--- config.mk ---
export PLATFORM = ihp-sg13g2
export DESIGN_NAME = store_mirror_uart_flat
export DESIGN_NICKNAME = d
export VERILOG_FILES = /design/src/rtl/store_mirror_uart_if.sv /design/src/rtl/store_mirror_uart.sv /design/src/flat_wrapper.sv
export SDC_FILE = /design/constraint.sdc
export NUM_CORES = 1
export LEC_CHECK = 0
export BUFFER_PORTS_ARGS = -buffer_cell sg13g2_buf_2
export CAP_MARGIN = 20
export CORE_MARGIN = 18
export CORE_UTILIZATION = 52
export DETAILED_ROUTE_END_ITERATION = 8
export PLACE_DENSITY = 0.74
export SLEW_MARGIN = 10
export SYNTH_ARGS = -nofsm -noshare
export SYNTH_HDL_FRONTEND = slang
export SYNTH_SLANG_ARGS = --single-unit
--- constraint.sdc ---
create_clock -name clk -period 1.3 [get_ports clk]
set_input_delay 0.065 -clock clk [delete_from_list [all_inputs] [get_ports clk]]
set_output_delay 0.065 -clock clk [all_outputs]
set_load 0.005 [all_outputs]
--- src/rtl/store_mirror_uart_if.sv ---
// store_mirror_uart_if: data-memory store tap plus the UART mirror's line and status signals.
interface store_mirror_uart_if #(
    parameter int DM_ADDRESS = 9,
    parameter int DATA_W     = 32,
    parameter int FIFO_DEPTH = 8
);
    logic                        MemWrite;
    logic [DM_ADDRESS-1:0]       a;
    logic [DATA_W-1:0]           wd;
    logic                        tx;
    logic                        busy;
    logic                        fifo_full;
    logic                        overflow;
    logic [$clog2(FIFO_DEPTH):0] level;
    modport master (output MemWrite, a, wd, input tx, busy, fifo_full, overflow, level);
    modport slave (input MemWrite, a, wd, output tx, busy, fifo_full, overflow, level);
endinterface

--- src/rtl/store_mirror_uart.sv ---
// store_mirror_uart: buffers data-memory stores and replays each as a 7-byte 8N1 UART frame.
module store_mirror_uart #(
    parameter int DM_ADDRESS   = 9,
    parameter int DATA_W       = 32,
    parameter int FIFO_DEPTH   = 8,
    parameter int CLKS_PER_BIT = 434
) (
    input logic clk,
    input logic reset,
    store_mirror_uart_if.slave bus
);
    localparam int PW = $clog2(FIFO_DEPTH);
    localparam int LW = PW + 1;
    localparam int CW = $clog2(CLKS_PER_BIT);
    localparam int EW = DM_ADDRESS + DATA_W;
    localparam logic [1:0] IDLE = 2'd0, START = 2'd1, DATA = 2'd2, STOP = 2'd3;

    logic [EW-1:0] mem [FIFO_DEPTH];
    logic [EW-1:0] head;
    logic [PW-1:0] wp, rp;
    logic [LW-1:0] level;
    logic [1:0]    state;
    logic [CW-1:0] cnt;
    logic [2:0]    bit_idx, byte_idx;
    logic [55:0]   frame;
    logic          tx, overflow, pop, push, bit_end;

    assign head    = mem[rp];
    assign pop     = state == IDLE && level != '0;
    // a full buffer still takes the store when the engine frees a slot on the same edge
    assign push    = bus.MemWrite && (level != LW'(FIFO_DEPTH) || pop);
    assign bit_end = cnt == CW'(CLKS_PER_BIT - 1);

    always_ff @(posedge clk)
        if (push) mem[wp] <= {bus.a, bus.wd};

    always_ff @(posedge clk) begin
        if (reset) begin
            wp       <= '0;
            rp       <= '0;
            level    <= '0;
            overflow <= 1'b0;
            state    <= IDLE;
            cnt      <= '0;
            bit_idx  <= '0;
            byte_idx <= '0;
            frame    <= '0;
            tx       <= 1'b1;
        end else begin
            if (push) wp <= wp + 1'b1;
            if (pop) rp <= rp + 1'b1;
            level <= level + LW'(push) - LW'(pop);
            if (bus.MemWrite && !push) overflow <= 1'b1;
            cnt <= (state == IDLE || bit_end) ? '0 : cnt + 1'b1;
            case (state)
                IDLE: begin
                    tx <= !pop;
                    if (pop) begin
                        frame <= {8'hA5, 16'(head[EW-1:DATA_W]), head[31:0]};
                        state <= START;
                    end
                end
                START: if (bit_end) begin
                    state   <= DATA;
                    tx      <= frame[48];
                    bit_idx <= '0;
                end
                // the current byte lives in frame[55:48] and is shifted right one bit per bit time
                DATA: if (bit_end) begin
                    if (bit_idx == 3'd7) begin
                        state <= STOP;
                        tx    <= 1'b1;
                    end else begin
                        bit_idx      <= bit_idx + 1'b1;
                        tx           <= frame[49];
                        frame[55:48] <= {1'b0, frame[55:49]};
                    end
                end
                STOP: if (bit_end) begin
                    frame <= {frame[47:0], 8'h00};
                    if (byte_idx < 3'd6) begin
                        byte_idx <= byte_idx + 1'b1;
                        state    <= START;
                        tx       <= 1'b0;
                    end else begin
                        byte_idx <= '0;
                        state    <= IDLE;
                        tx       <= 1'b1;
                    end
                end
                default: state <= IDLE;
            endcase
        end
    end

    assign bus.tx        = tx;
    assign bus.busy      = state != IDLE || level != '0;
    assign bus.fifo_full = level == LW'(FIFO_DEPTH);
    assign bus.overflow  = overflow;
    assign bus.level     = level;
endmodule

--- src/flat_wrapper.sv ---
// flat-port wrapper written by rule: the top's interface ports become plain ports
module store_mirror_uart_flat 
#(
    parameter int DM_ADDRESS   = 9,
    parameter int DATA_W       = 32,
    parameter int FIFO_DEPTH   = 8,
    parameter int CLKS_PER_BIT = 434
)
  (clk, reset, bus_MemWrite, bus_a, bus_wd, bus_tx, bus_busy, bus_fifo_full, bus_overflow, bus_level);
  store_mirror_uart_if #(.DM_ADDRESS(DM_ADDRESS), .DATA_W(DATA_W), .FIFO_DEPTH(FIFO_DEPTH)) bus_i ();
  input logic clk;
  input logic reset;
  input wire logic [$bits(bus_i.MemWrite)-1:0] bus_MemWrite;
  input wire logic [$bits(bus_i.a)-1:0] bus_a;
  input wire logic [$bits(bus_i.wd)-1:0] bus_wd;
  output wire logic [$bits(bus_i.tx)-1:0] bus_tx;
  output wire logic [$bits(bus_i.busy)-1:0] bus_busy;
  output wire logic [$bits(bus_i.fifo_full)-1:0] bus_fifo_full;
  output wire logic [$bits(bus_i.overflow)-1:0] bus_overflow;
  output wire logic [$bits(bus_i.level)-1:0] bus_level;
  assign bus_i.MemWrite = bus_MemWrite;
  assign bus_i.a = bus_a;
  assign bus_i.wd = bus_wd;
  assign bus_tx = bus_i.tx;
  assign bus_busy = bus_i.busy;
  assign bus_fifo_full = bus_i.fifo_full;
  assign bus_overflow = bus_i.overflow;
  assign bus_level = bus_i.level;
  store_mirror_uart #(.DM_ADDRESS(DM_ADDRESS), .DATA_W(DATA_W), .FIFO_DEPTH(FIFO_DEPTH), .CLKS_PER_BIT(CLKS_PER_BIT)) u_core (.clk(clk), .reset(reset), .bus(bus_i));
endmodule
# After elaboration in Yosys (flattened, before gate mapping)
# Memory sizes are Yosys's and may differ from the RTL's. A register that Yosys moved wholly into a read port is not among the register bits.
# Index checks and enable logic that the tools add are counted.
dict set report classes {
  addsub 7
  order_cmp 1
  eq_ne 13
  n_mux 28
  n_reduce_logical 21
}
# operator n
set op_table {}
lappend op_table {{$mux 56} 2}
lappend op_table {{$pmux 48 s2} 1}
lappend op_table {{$pmux 8 s3} 1}
lappend op_table {{$mux 3} 6}
lappend op_table {{$mux 8} 2}
lappend op_table {{$add 3x1->3 const B} 4}
lappend op_table {{$mux 2} 5}
lappend op_table {{$ne 2x1->1 const B} 5}
lappend op_table {{$reduce_and 5->1} 2}
lappend op_table {{$add 9x1->9 const B} 1}
lappend op_table {{$eq 9x9->1 const B} 1}
lappend op_table {{$mux 1} 8}
lappend op_table {{$pmux 2 s4} 1}
lappend op_table {{$pmux 3 s2} 1}
lappend op_table {{$reduce_and 3->1} 2}
lappend op_table {{$reduce_bool 2->1} 3}
lappend op_table {{$add 4x1->4} 1}
lappend op_table {{$eq 2x2->1 const B} 2}
lappend op_table {{$eq 4x4->1 const B} 1}
lappend op_table {{$ne 4x4->1 const B} 1}
lappend op_table {{$pmux 1 s4} 1}
lappend op_table {{$reduce_and 4->1} 1}
lappend op_table {{$reduce_bool 4->1} 1}
lappend op_table {{$sub 4x1->4} 1}
lappend op_table {{other kinds (11)} 16}
dict set report word_totals {
  ff_bits 85
  ramBits 328
  inputBits 44
  output_inout_bits 8
  word_cells 82
  memories 1
}
# name words width rd rd_ports_with_merged_regs write_ports line_no
set mem_list {}
lappend mem_list {u_core.mem 8 41 1 1 1 store_mirror_uart.sv:18} ;# logic [EW-1:0] mem [FIFO_DEPTH];

# Longest topological paths before layout
# Gate-level depths: netlist of run 1.
dict set report depth {
  word_depth 6
  depth_mapped 10
  depth_no_buf 5
}

# Worst setup path after synthesis of run 1
# OpenSTA, ideal clock, no wires.
dict set report synth_timing {
  kind {reg2reg}
  from {register u_core.state[1]}
  to {memory u_core.mem[6][11] (netlist name)}
  setup_ns 0.118
  t_arrival_ns 1.120
  t_required_ns 1.182
  path_slack_ns 0.062
  path_stages_with_launch 11
  n_path_buf 5
  period_less_slack_ns 1.238
  cell_sequence {dfrbpq_1 > buf_8 > or2_1 > buf_4 > and3_2 > buf_8 > nor2_2 > nand4_1 > buf_4 > buf_16 > mux2_1}
}
dict set report synth_via {
  elab_chain_len 6
}
# item line_no
set synth_rtl {}
lappend synth_rtl {{start: declaration} store_mirror_uart.sv:22} ;# logic [1:0] state;
lappend synth_rtl {{start signal: assignment} store_mirror_uart.sv:43} ;# state <= IDLE;
lappend synth_rtl {{start signal: assignment} store_mirror_uart.sv:60} ;# state <= START;
lappend synth_rtl {{start signal: assignment} store_mirror_uart.sv:64} ;# state <= DATA;
lappend synth_rtl {{$logic_not 2->1} store_mirror_uart.sv:29} ;# assign pop = state == IDLE && level != '0;
lappend synth_rtl {{$logic_and 1x1->1} store_mirror_uart.sv:29}
lappend synth_rtl {{$logic_or 1x1->1} store_mirror_uart.sv:31} ;# assign push = bus.MemWrite && (level != LW'(FIFO_DEPTH) || pop);
lappend synth_rtl {{$logic_and 1x1->1} store_mirror_uart.sv:31}
lappend synth_rtl {{$mux 1} store_mirror_uart.sv:35} ;# if (push) mem[wp] <= {bus.a, bus.wd};
lappend synth_rtl {{$mux 1 (implied by the code)} store_mirror_uart.sv:35}
lappend synth_rtl {{end: declaration} store_mirror_uart.sv:18}
# Every way passes these cells.

# Final worst setup path of run 1
dict set report layout_timing {
  from {register u_core.level[1] (netlist: u_core.bus.level[1])}
  to {register u_core.frame[9]}
}
dict set report layout_via {
  elab_chain_len 4
}
# item line_no
set layout_rtl {}
lappend layout_rtl {{start: declaration} store_mirror_uart.sv:21} ;# logic [LW-1:0] level;
lappend layout_rtl {{start signal: assignment} store_mirror_uart.sv:52} ;# level <= level + LW'(push) - LW'(pop);
lappend layout_rtl {{$reduce_bool 4->1} store_mirror_uart.sv:29}
lappend layout_rtl {{$logic_and 1x1->1} store_mirror_uart.sv:29}
lappend layout_rtl {{$ne 2x1->1 (no line)} --}
lappend layout_rtl {{$reduce_and 3->1 (no line)} --}
lappend layout_rtl {{end signal: assignment} store_mirror_uart.sv:59} ;# frame <= {8'hA5, 16'(head[EW-1:DATA_W]), head[31:0]};
lappend layout_rtl {{end signal: assignment} store_mirror_uart.sv:80} ;# frame <= {frame[47:0], 8'h00};
lappend layout_rtl {{end: declaration} store_mirror_uart.sv:25} ;# logic [55:0] frame;
# Every way passes these cells.
# A chain may end at the register's enable or synchronous reset.

==> flow_metrics.py, run 1 <==
metrics = {
    "power": {
        "peakVddDrop_uv": 14530,
        "leakagePower_nw": 1867,
        "power_density_nw_per_um2": 891.8,
        "total_power_mw": 39.67,
    },
    "sta": {
        "finalHoldViolCount": 0,
        "setup_viol": 0,
        "slew_headroom": 0.8786,
        "fin_skew_ns": 0.01220,
        "drv_fanout": 0,
        "finalMaxSlewViolations": 0,
        "fin_crit_ns": 1.290,
        "max_freq_ghz": 0.7755,
        "fin_crit_sh": 0.9920,
        "rsz0062_at_grt": "true",
        "fin_setup_tns_ns": 0,
        "tightest_slew_ns": 0.3044,
    },
    "setup_path": {
        "crit_start": "u_core.bus.level[1]$_SDFF_PP0_",
        "r2r_setup_slack_ns": 0.01,
        "path_depth": 8,
        "r2r-start": "u_core.bus.level[1]$_SDFF_PP0_",
        "critPathCaptureType": "register",
        "critPathKind": "register to register",
        "arrival_ns": 1.48,
        "crit_buf_inv": 3,
        "startpoint_type": "register",
        "r2r_cells": 8,
        "critPathMostFrequentCell": "nor2_2",
        "endpoint": "u_core.frame[9]$_SDFFE_PP0P_",
        "cp_max_fo": 8,
        "worstPathCellList": "buf_1 > nor4_2 > nor2_2 > nor2_2 > buf_8 > buf_4 > a21oi_1 > a221oi_1",
        "cpPeakStageDelay_ns": 0.20,
        "r2r-end": "u_core.frame[9]$_SDFFE_PP0P_",
        "worst_path_max_delay_cell": "nor4_2",
        "required_ns": 1.49,
        "path_delay_family": "simple AND/OR/NAND/NOR gates",
    },
    "grt": {
        "grt_max_degree": 9,
        "antenna_found_initial": 0,
        "grt_pass1_vias": 14360,
        "grtUsageTotal": 0.09117,
        "grt_pass1_wl_um": 98750,
        "grt-ovfl-total": 0,
    },
    "cts": {
        "tritoncts": "done",
        "h-tree-depth": 3,
        "clkTransAtPathRegs_ns": 0.03,
        "clk_latency_ns": 0.35,
        "cts_buffer_depth": 3,
        "numCtsBuffers": 61,
        "root_buffer": "buf_8",
        "cts_sinks": 416,
    },
    "die": {
        "dieArea_sq_um": 90080,
        "start_util": 0.5278,
        "ios": 52,
        "core_area_sq_um": 68730,
        "die_w_um": 300.1,
        "fp.dieH_um": 300.1,
        "tap_cells": 0,
        "row_count": 69,
    },
    "final_layout": {
        "drive_gt1_frac": 0.1311,
        "syn_to_final_growth_pct": 22.61,
        "antenna_cells": 0,
        "fin_nets": 2353,
        "n_fill_cell": 3095,
    },
    "outcome": {
        "status": "finished clean",
    },
    "detailed_routing": {
        "drt-total-wl_um": 64580,
        "dr_wl_metal4_um": 2298,
        "ant_nets": 0,
        "metal2Wirelength_um": 35250,
        "avgRoutedWirePerCell_um": 27.94,
        "drt-initial-drc-count": 767,
        "viasPerCell": 5.931,
        "dr_wl_metal3_um": 27030,
        "vias": 13710,
        "drc_errors": 0,
        "detail_route.first_pass.iterations": 5,
    },
    "logic_synthesis": {
        "synth-xor-area-share": 0.006002,
        "synth_top_area_frac": 0.5618,
        "yosys.area.top_type": "dfrbpq_1",
        "synth-simple-area-share": 0.08273,
        "syn_inst": 1664,
        "synth_compound_gate_area_share": 0.08941,
        "ys_types": 34,
        "synth.yosys.seq_area_share": 0.5618,
        "synthTopCellsByCount": "416 x dfrbpq_1, 332 x mux2_1, 151 x o21ai_1, 140 x nand2b_1, 88 x buf_1",
        "synth-seq-cells": 416,
        "synth.area.top_cells": "dfrbpq_1 56%, mux2_1 17%, o21ai_1 3.8%",
        "yosysMostFrequentCell": "dfrbpq_1",
        "synth_area_sq_um": 36280,
        "ys.flop_type": "dfrbpq_1",
        "synth_warnings": 1,
        "syn_area_per_cell_sq_um": 21.80,
        "synth_comb_area_leader": "multiplexers",
        "muxShareOfSynthArea": 0.1829,
    },
    "job": {
        "cap_violations": 0,
    },
    "placement": {
        "io_buffers": 51,
        "dp_hpwl_um": 46250,
        "routabilityCongestion": 0.4598,
    },
    "hold_path": {
        "hold_path.class": "input port to register",
    },
}
[metal layers]
layer / track usage / vias up / share of wire
Metal5: 0 / - / 0
Metal2: 0.2291 / 6277 / 0.55
Metal1: - / 7080 / -
Metal3: 0.1429 / 349 / 0.42
Metal4: 0.001281 / 0 / 0.036
[timing repair]
action                     CTS  global route
gates cloned                 0             0
pin swaps                   11            33
resized for setup           31           107
setup endpoints to repair  167           272
setup buffers                8            29
hold endpoints to repair   330             0
hold buffers                42             0
[worst min path at each step]
stage / startpoint / endpoint / slack, ns / cells after the start
final: bus_MemWrite / u_core.bus.overflow$_SDFFE_PP0P_ / 0.09 / 4
after global routing: bus_MemWrite / u_core.bus.overflow$_SDFFE_PP0P_ / 0.08 / 4
after CTS: bus_MemWrite / u_core.bus.overflow$_SDFFE_PP0P_ / 0.06 / 4
after detailed placement: reset / u_core.byte_idx[2]$_SDFFE_PP0P_ / 0.26 / 2
after global placement: reset / u_core.byte_idx[2]$_SDFFE_PP0P_ / 0.25 / 2
after floorplan: u_core.bus.level[3]$_SDFF_PP0_ / bus_level[3] / 0.23 / 0
[power by group]
group | internal [mW] | switching [mW] | total (mW)
registers | 20.8 | 0.944 | 21.7
clock network | 6.72 | 3.65 | 10.4
logic | 4.08 | 3.48 | 7.55
total | 31.6 | 8.07 | 39.7
[metrics by stage]
stage / area, sq um / worst slack (ns) / hold WS (ns) / cells / util
detailed placement: 39720 / -0.06390 / 0.2568 / 2168 / 0.5779
global placement: 39720 / -0.06177 / 0.2479 / 2168 / 0.5779
CTS: 43430 / -0.01366 / 0.05891 / 2283 / 0.6320
finish: 44480 / 0.01044 / 0.09461 / 2311 / 0.6472
floorplan: 39290 / 0.06234 / 0.2264 / 2079 / -
global route: 44480 / -0.08783 / 0.08065 / 2311 / 0.6472
[layout by cell type, fill, tap and decap left out, types with 34 or more instances in the layout]
| cell type | instances |
|---|---|
| buf_1 | 122 |
| o21ai_1 | 151 |
| nand3_1 | 56 |
| tiehi | 416 |
| a22oi_1 | 71 |
| buf_2 | 101 |
| a221oi_1 | 34 |
| buf_16 | 73 |
| nand2b_1 | 139 |
| inv_1 | 42 |
| mux2_1 | 332 |
| buf_8 | 62 |
| dfrbpq_1 | 411 |
| a21oi_1 | 49 |
| dlygate4sd3_1 | 42 |
[cell type report]
type	count	area, sq um	share of cell area
Clock buffer	65	2752	0.06188
Tie cell	416	3019	0.06788
Multi-Input combinational cell	1012	13220	0.2972
Inverter	42	228.6	0.005140
Timing Repair Buffer	360	4872	0.1095
Sequential cell	416	20390	0.4584
[state kept, by name, indices dropped and copies added (netlist names), named ones only]
signal               flops
u_core.bus.overflow      1
u_core.frame            56
u_core.byte_idx          3
u_core.rp                3
u_core.bit_idx           3
u_core.mem             328
u_core.wp                3
u_core.bus.tx            1
u_core.bus.level         4
u_core.cnt               9
u_core.state             2
[worst register-to-register path, stage delays in order (launching register included)]
cell	delay, ns
dfrbpq_2	0.19
buf_1	0.08
nor4_2	0.20
nor2_2	0.09
nor2_2	0.09
buf_8	0.11
buf_4	0.13
a21oi_1	0.07
a221oi_1	0.18
[cell families (layout without fill, tap and decap cells)]
group / Yosys count / after routing
mux: 348 / 348
flops: 416 / 416
other cells: 1 / 416
xor+xnor: 15 / 15
simple gates: 327 / 327
compound gates: 322 / 322
buf+inv: 235 / 467
Note: power is estimated with default switching activity, not from simulation.
==> run 2: changes to the inputs <==
--- a/config.mk
+++ b/config.mk
@@ -7,7 +7,7 @@
 export LEC_CHECK = 0
 export BUFFER_PORTS_ARGS = -buffer_cell sg13g2_buf_2
 export CAP_MARGIN = 20
-export CORE_MARGIN = 18
+export CORE_MARGIN = 22
 export CORE_UTILIZATION = 52
 export DETAILED_ROUTE_END_ITERATION = 8
 export PLACE_DENSITY = 0.74
==> flow_metrics.py, run 2 (synthesized netlist as in run 1, its figures left out) <==
metrics = {
    "outcome": {
        "status": "finished clean",
    },
    "detailed_routing": {
        "detail_route.first_pass.iterations": 5,
        "drt-initial-drc-count": 670,
        "vias": 13500,
        "dr_wl_metal4_um": 1579,
        "avgRoutedWirePerCell_um": 27.75,
        "metal2Wirelength_um": 35530,
        "dr_wl_metal3_um": 26780,
        "drt-total-wl_um": 63900,
        "ant_nets": 0,
        "top_layer_used": "Metal5",
        "drc_errors": 0,
        "viasPerCell": 5.863,
    },
    "setup_path": {
        "arrival_ns": 1.50,
        "cpPeakStageDelay_ns": 0.19,
        "cp_max_fo": 7,
        "required_ns": 1.52,
        "worstPathCellList": "or2_1 > and3_2 > buf_2 > nor4_2 > buf_2 > buf_16 > buf_16 > mux2_1",
        "startpoint_type": "register",
        "critPathKind": "register to register",
        "critPathCaptureType": "register",
        "worst_path_max_delay_cell": "dfrbpq_2",
    },
    "sta": {
        "drv_fanout": 0,
        "max_freq_ghz": 0.7780,
        "tightest_slew_ns": 0.2487,
        "slew_headroom": 0.9008,
        "finalHoldViolCount": 0,
        "fin_skew_ns": 0.008470,
        "fin_crit_ns": 1.285,
        "rsz0062_at_grt": "true",
        "setup_viol": 0,
        "fin_setup_tns_ns": 0,
        "fin_crit_sh": 0.9887,
        "finalMaxSlewViolations": 0,
    },
    "cts": {
        "clk_latency_ns": 0.34,
        "cts_sinks": 416,
        "clkTransAtPathRegs_ns": 0.03,
        "tritoncts": "done",
        "root_buffer": "buf_8",
        "h-tree-depth": 3,
        "cts_buffer_depth": 3,
        "numCtsBuffers": 61,
    },
    "grt": {
        "grt-ovfl-total": 0,
        "grt_pass1_vias": 14190,
        "grt_max_degree": 9,
        "grt_pass1_wl_um": 98350,
        "grtUsageTotal": 0.08694,
        "antenna_found_initial": 0,
    },
    "die": {
        "row_count": 69,
        "dieArea_sq_um": 94950,
        "die_w_um": 308.1,
        "tap_cells": 0,
        "ios": 52,
        "core_area_sq_um": 68860,
        "fp.dieH_um": 308.1,
        "start_util": 0.5269,
    },
    "final_layout": {
        "mostFrequentLayoutCell": "tiehi",
        "n_fill_cell": 3069,
        "syn_to_final_growth_pct": 23.17,
        "max_flop_register": "u_core.mem",
        "final_core_util": 0.6489,
        "largest_register_ffs": 328,
        "reg_top3": "u_core.mem (328), u_core.frame (56), u_core.cnt (9)",
        "fin_nets": 2345,
        "final_cell_mix": "416 x tiehi, 406 x dfrbpq_1, 332 x mux2_1, 151 x o21ai_1, 140 x nand2b_1",
        "antenna_cells": 0,
        "drive_gt1_frac": 0.1346,
    },
    "placement": {
        "dp_hpwl_um": 46260,
        "io_buffers": 51,
        "routabilityCongestion": 0.4777,
    },
    "power": {
        "peakVddDrop_uv": 23200,
        "power_density_nw_per_um2": 894.7,
        "leakagePower_nw": 1880,
    },
    "hold_path": {
        "hold_path.class": "input port to register",
    },
    "job": {
        "cap_violations": 0,
    },
}
-- run 2: changes by cell type in the layout (fill, tap and decap cells not counted), sizes merged --
cell	before	now
buf	383	375
-- run 2: layout make-up --
cell class,instances,area [sq um],area share
clock buffers,65,2752,0.06160
inverters,42,228.6,0.005116
multi-input cells,1012,13250,0.2965
flip-flops and latches,416,20400,0.4565
tie cells,416,3019,0.06757
repair buffers,352,5037,0.1127
-- run 2: where the power goes --
group	total (mW)	internal [mW]	switching [mW]
registers	21.8	20.8	0.958
logic	7.89	4.39	3.50
clock network	10.3	6.72	3.61
total	40.0	31.9	8.07
-- run 2: layer usage --
metal,vias up,GRT usage
Metal1,7074,-
Metal2,6165,0.2217
Metal3,261,0.1349
Metal4,2,0.0003182
Metal5,-,0
-- run 2: worst max-delay path: cells and delay by family, from the launching register on --
family / cells / cell delay, ns
buf+inv: 4 / 0.41
simple gates: 3 / 0.39
flops: 1 / 0.19
mux: 1 / 0.16
-- run 2: final timing paths --
check / start / end / slack (ns) / cells after the start
worst max-delay path: u_core.state[0]$_SDFFE_PP0P_ / u_core.mem[0][36]$_DFFE_PP_ / 0.01 / 8
worst min-delay path: bus_MemWrite / u_core.bus.overflow$_SDFFE_PP0P_ / 0.09 / 4
worst max register to register: u_core.state[0]$_SDFFE_PP0P_ / u_core.mem[0][36]$_DFFE_PP_ / 0.01 / 8
worst min register to register: u_core.frame[6]$_SDFFE_PP0P_ / u_core.frame[6]$_SDFFE_PP0P_ / 0.29 / 2
-- run 2: what timing repair did --
item                                   CTS  global route
gates resized for setup                 36            96
setup endpoints to repair              244           283
pin swaps                               11            42
endpoints found under the hold margin  329             0
setup buffers                           13            30
gates cloned                             0             0
hold buffers                            42             0
-- run 2: stage by stage --
stage,instances,total power [mW],instance area [sq um],setup slack [ns],hold WS (ns)
after CTS,2273,38.90,43570,0.0005282,0.04487
final,2303,39.98,44680,0.01471,0.08794
after floorplan,2079,26.56,39290,0.06234,0.2264
after detailed placement,2153,28.32,39760,-0.2654,0.2677
after global placement,2153,28.07,39760,-0.2166,0.2679
after global routing,2303,41.32,44680,-0.09036,0.05279
==> run 3: changes to the inputs <==
--- a/config.mk
+++ b/config.mk
@@ -9,6 +9,7 @@
 export CAP_MARGIN = 20
 export CORE_MARGIN = 22
 export CORE_UTILIZATION = 52
+export CTS_BUF_LIST = sg13g2_buf_8
 export DETAILED_ROUTE_END_ITERATION = 8
 export PLACE_DENSITY = 0.74
 export SLEW_MARGIN = 10
==> flow_metrics.py, run 3 (synthesized netlist as in run 1, its figures left out) <==
metrics = {
    "die": {
        "start_util": 0.5269,
        "die_w_um": 308.1,
        "dieArea_sq_um": 94950,
        "ios": 52,
        "fp.dieH_um": 308.1,
        "core_area_sq_um": 68860,
        "tap_cells": 0,
        "row_count": 69,
    },
    "sta": {
        "fin_skew_ns": 0.01871,
        "tightest_slew_ns": 0.2871,
        "setup_viol": 6,
        "fin_hold_ws_ns": 0.03228,
        "fin_crit_ns": 1.316,
        "finalWorstSetupSlack_ns": -0.01639,
        "rsz0062_at_grt": "true",
        "fin_crit_sh": 1.013,
        "finalHoldViolCount": 0,
        "finalMaxSlewViolations": 0,
        "slew_headroom": 0.8855,
        "max_freq_ghz": 0.7597,
        "drv_fanout": 0,
    },
    "final_layout": {
        "final_cell_mix": "416 x tiehi, 409 x dfrbpq_1, 332 x mux2_1, 151 x o21ai_1, 140 x nand2b_1",
        "largest_register_ffs": 328,
        "syn_to_final_growth_pct": 19.45,
        "max_flop_register": "u_core.mem",
        "antenna_cells": 0,
        "reg_top3": "u_core.mem (328), u_core.frame (56), u_core.cnt (9)",
        "design_area_sq_um": 43340,
        "n_fill_cell": 3215,
        "mostFrequentLayoutCell": "tiehi",
        "final_cells": 2313,
        "fin_nets": 2355,
        "drive_gt1_frac": 0.1327,
    },
    "power": {
        "leakagePower_nw": 1912,
        "peakVddDrop_uv": 15510,
        "power_density_nw_per_um2": 821.3,
        "total_power_mw": 35.59,
    },
    "placement": {
        "place_area_sq_um": 39760,
        "dp_hpwl_um": 46260,
        "post-place-cells": 2153,
        "place_ws_ns": -0.2654,
        "routabilityCongestion": 0.4777,
        "io_buffers": 51,
    },
    "grt": {
        "grt_pass1_vias": 14120,
        "antenna_found_initial": 0,
        "grt-ovfl-total": 0,
        "grtUsageTotal": 0.08591,
        "grt_max_degree": 9,
        "grt_pass1_wl_um": 97200,
    },
    "setup_path": {
        "startpoint_type": "register",
        "critPathCaptureType": "register",
        "arrival_ns": 1.51,
        "critPathKind": "register to register",
        "cp_max_fo": 8,
        "required_ns": 1.49,
    },
    "cts": {
        "cts_buffer_depth": 3,
        "clk_latency_ns": 0.32,
        "clkTransAtPathRegs_ns": 0.03,
        "tritoncts": "done",
        "root_buffer": "buf_8",
        "cts_sinks": 416,
        "numCtsBuffers": 61,
        "h-tree-depth": 3,
    },
    "detailed_routing": {
        "drc_errors": 0,
        "avgRoutedWirePerCell_um": 27.11,
        "ant_nets": 0,
        "metal2Wirelength_um": 34850,
        "drt-total-wl_um": 62720,
        "dr_wl_metal4_um": 1279,
        "viasPerCell": 5.805,
        "dr_wl_metal3_um": 26580,
        "drt-initial-drc-count": 589,
        "vias": 13430,
        "detail_route.first_pass.iterations": 5,
    },
    "hold_path": {
        "hold_path.class": "input port to register",
    },
    "job": {
        "cap_violations": 0,
    },
    "outcome": {
        "status": "finished, violations left",
        "violations": "negative setup slack",
    },
}
==> run 3: cell types whose count changed in the layout (fill, tap and decap cells not counted), sizes merged <==
cell         before  now
buf             375  389
dlygate4sd3      42   38
==> run 3: where the power goes <==
| group | internal, mW | switching [mW] | total (mW) |
|---|---|---|---|
| clock | 3.68 | 3.08 | 6.75 |
| combinational | 3.78 | 3.35 | 7.12 |
| sequential | 20.8 | 0.945 | 21.7 |
==> run 3: repair_timing <==
action                     CTS  global route
hold buffers                35             3
setup buffers               16            42
setup endpoints to repair  253           259
pin swaps                   10            33
resized for setup           43            80
hold endpoints to repair   220            14
==> run 3: stage by stage <==
stage / setup TNS (ns) / util
3_5_place_dp: -8.098 / 0.5774
5_1_grt: -6.452 / 0.6294
4_1_cts: -0.001130 / 0.6137
6_report: -0.04088 / 0.6294
3_3_place_gp: -3.510 / 0.5774
2_1_floorplan: 0 / -
==> run 3: routing by layer <==
layer   track usage  vias up  part of all wire
Metal4    0.0003182        2             0.020
Metal1            -     7090                 -
Metal5            0        -          0.000016
Metal3       0.1346      202              0.42
Metal2       0.2173     6133              0.56
==> run 3: final cells by class <==
cell class              instances  area (sq um)  share of cell area
clock buffers                  65          1533             0.03538
inverters                      42         228.6            0.005275
multi-input cells            1012         13210              0.3049
flip-flops and latches        416         20390              0.4705
tie cells                     416          3019             0.06967
repair buffers                362          4950              0.1142
==> run 3: path summary, 6_finish.rpt <==
kind	startpoint	to	slack [ns]	cells after the start
setup / recovery	u_core.bus.level[2]$_SDFF_PP0_	u_core.mem[2][18]$_DFFE_PP_	-0.02	9
hold / removal	bus_wd[14]	u_core.mem[3][14]$_DFFE_PP_	0.03	2
setup reg to reg	u_core.bus.level[2]$_SDFF_PP0_	u_core.mem[2][18]$_DFFE_PP_	-0.02	9
hold reg to reg	u_core.frame[2]$_SDFFE_PP0P_	u_core.frame[2]$_SDFFE_PP0P_	0.30	2
==> run 3: critical path, stage by stage, from the launching register on <==
cell	delay [ns]
dfrbpq_2	0.20
nor3_2	0.11
and3_2	0.21
nor2_2	0.06
buf_1	0.08
nand3_1	0.05
buf_4	0.12
buf_16	0.09
buf_2	0.10
mux2_1	0.16
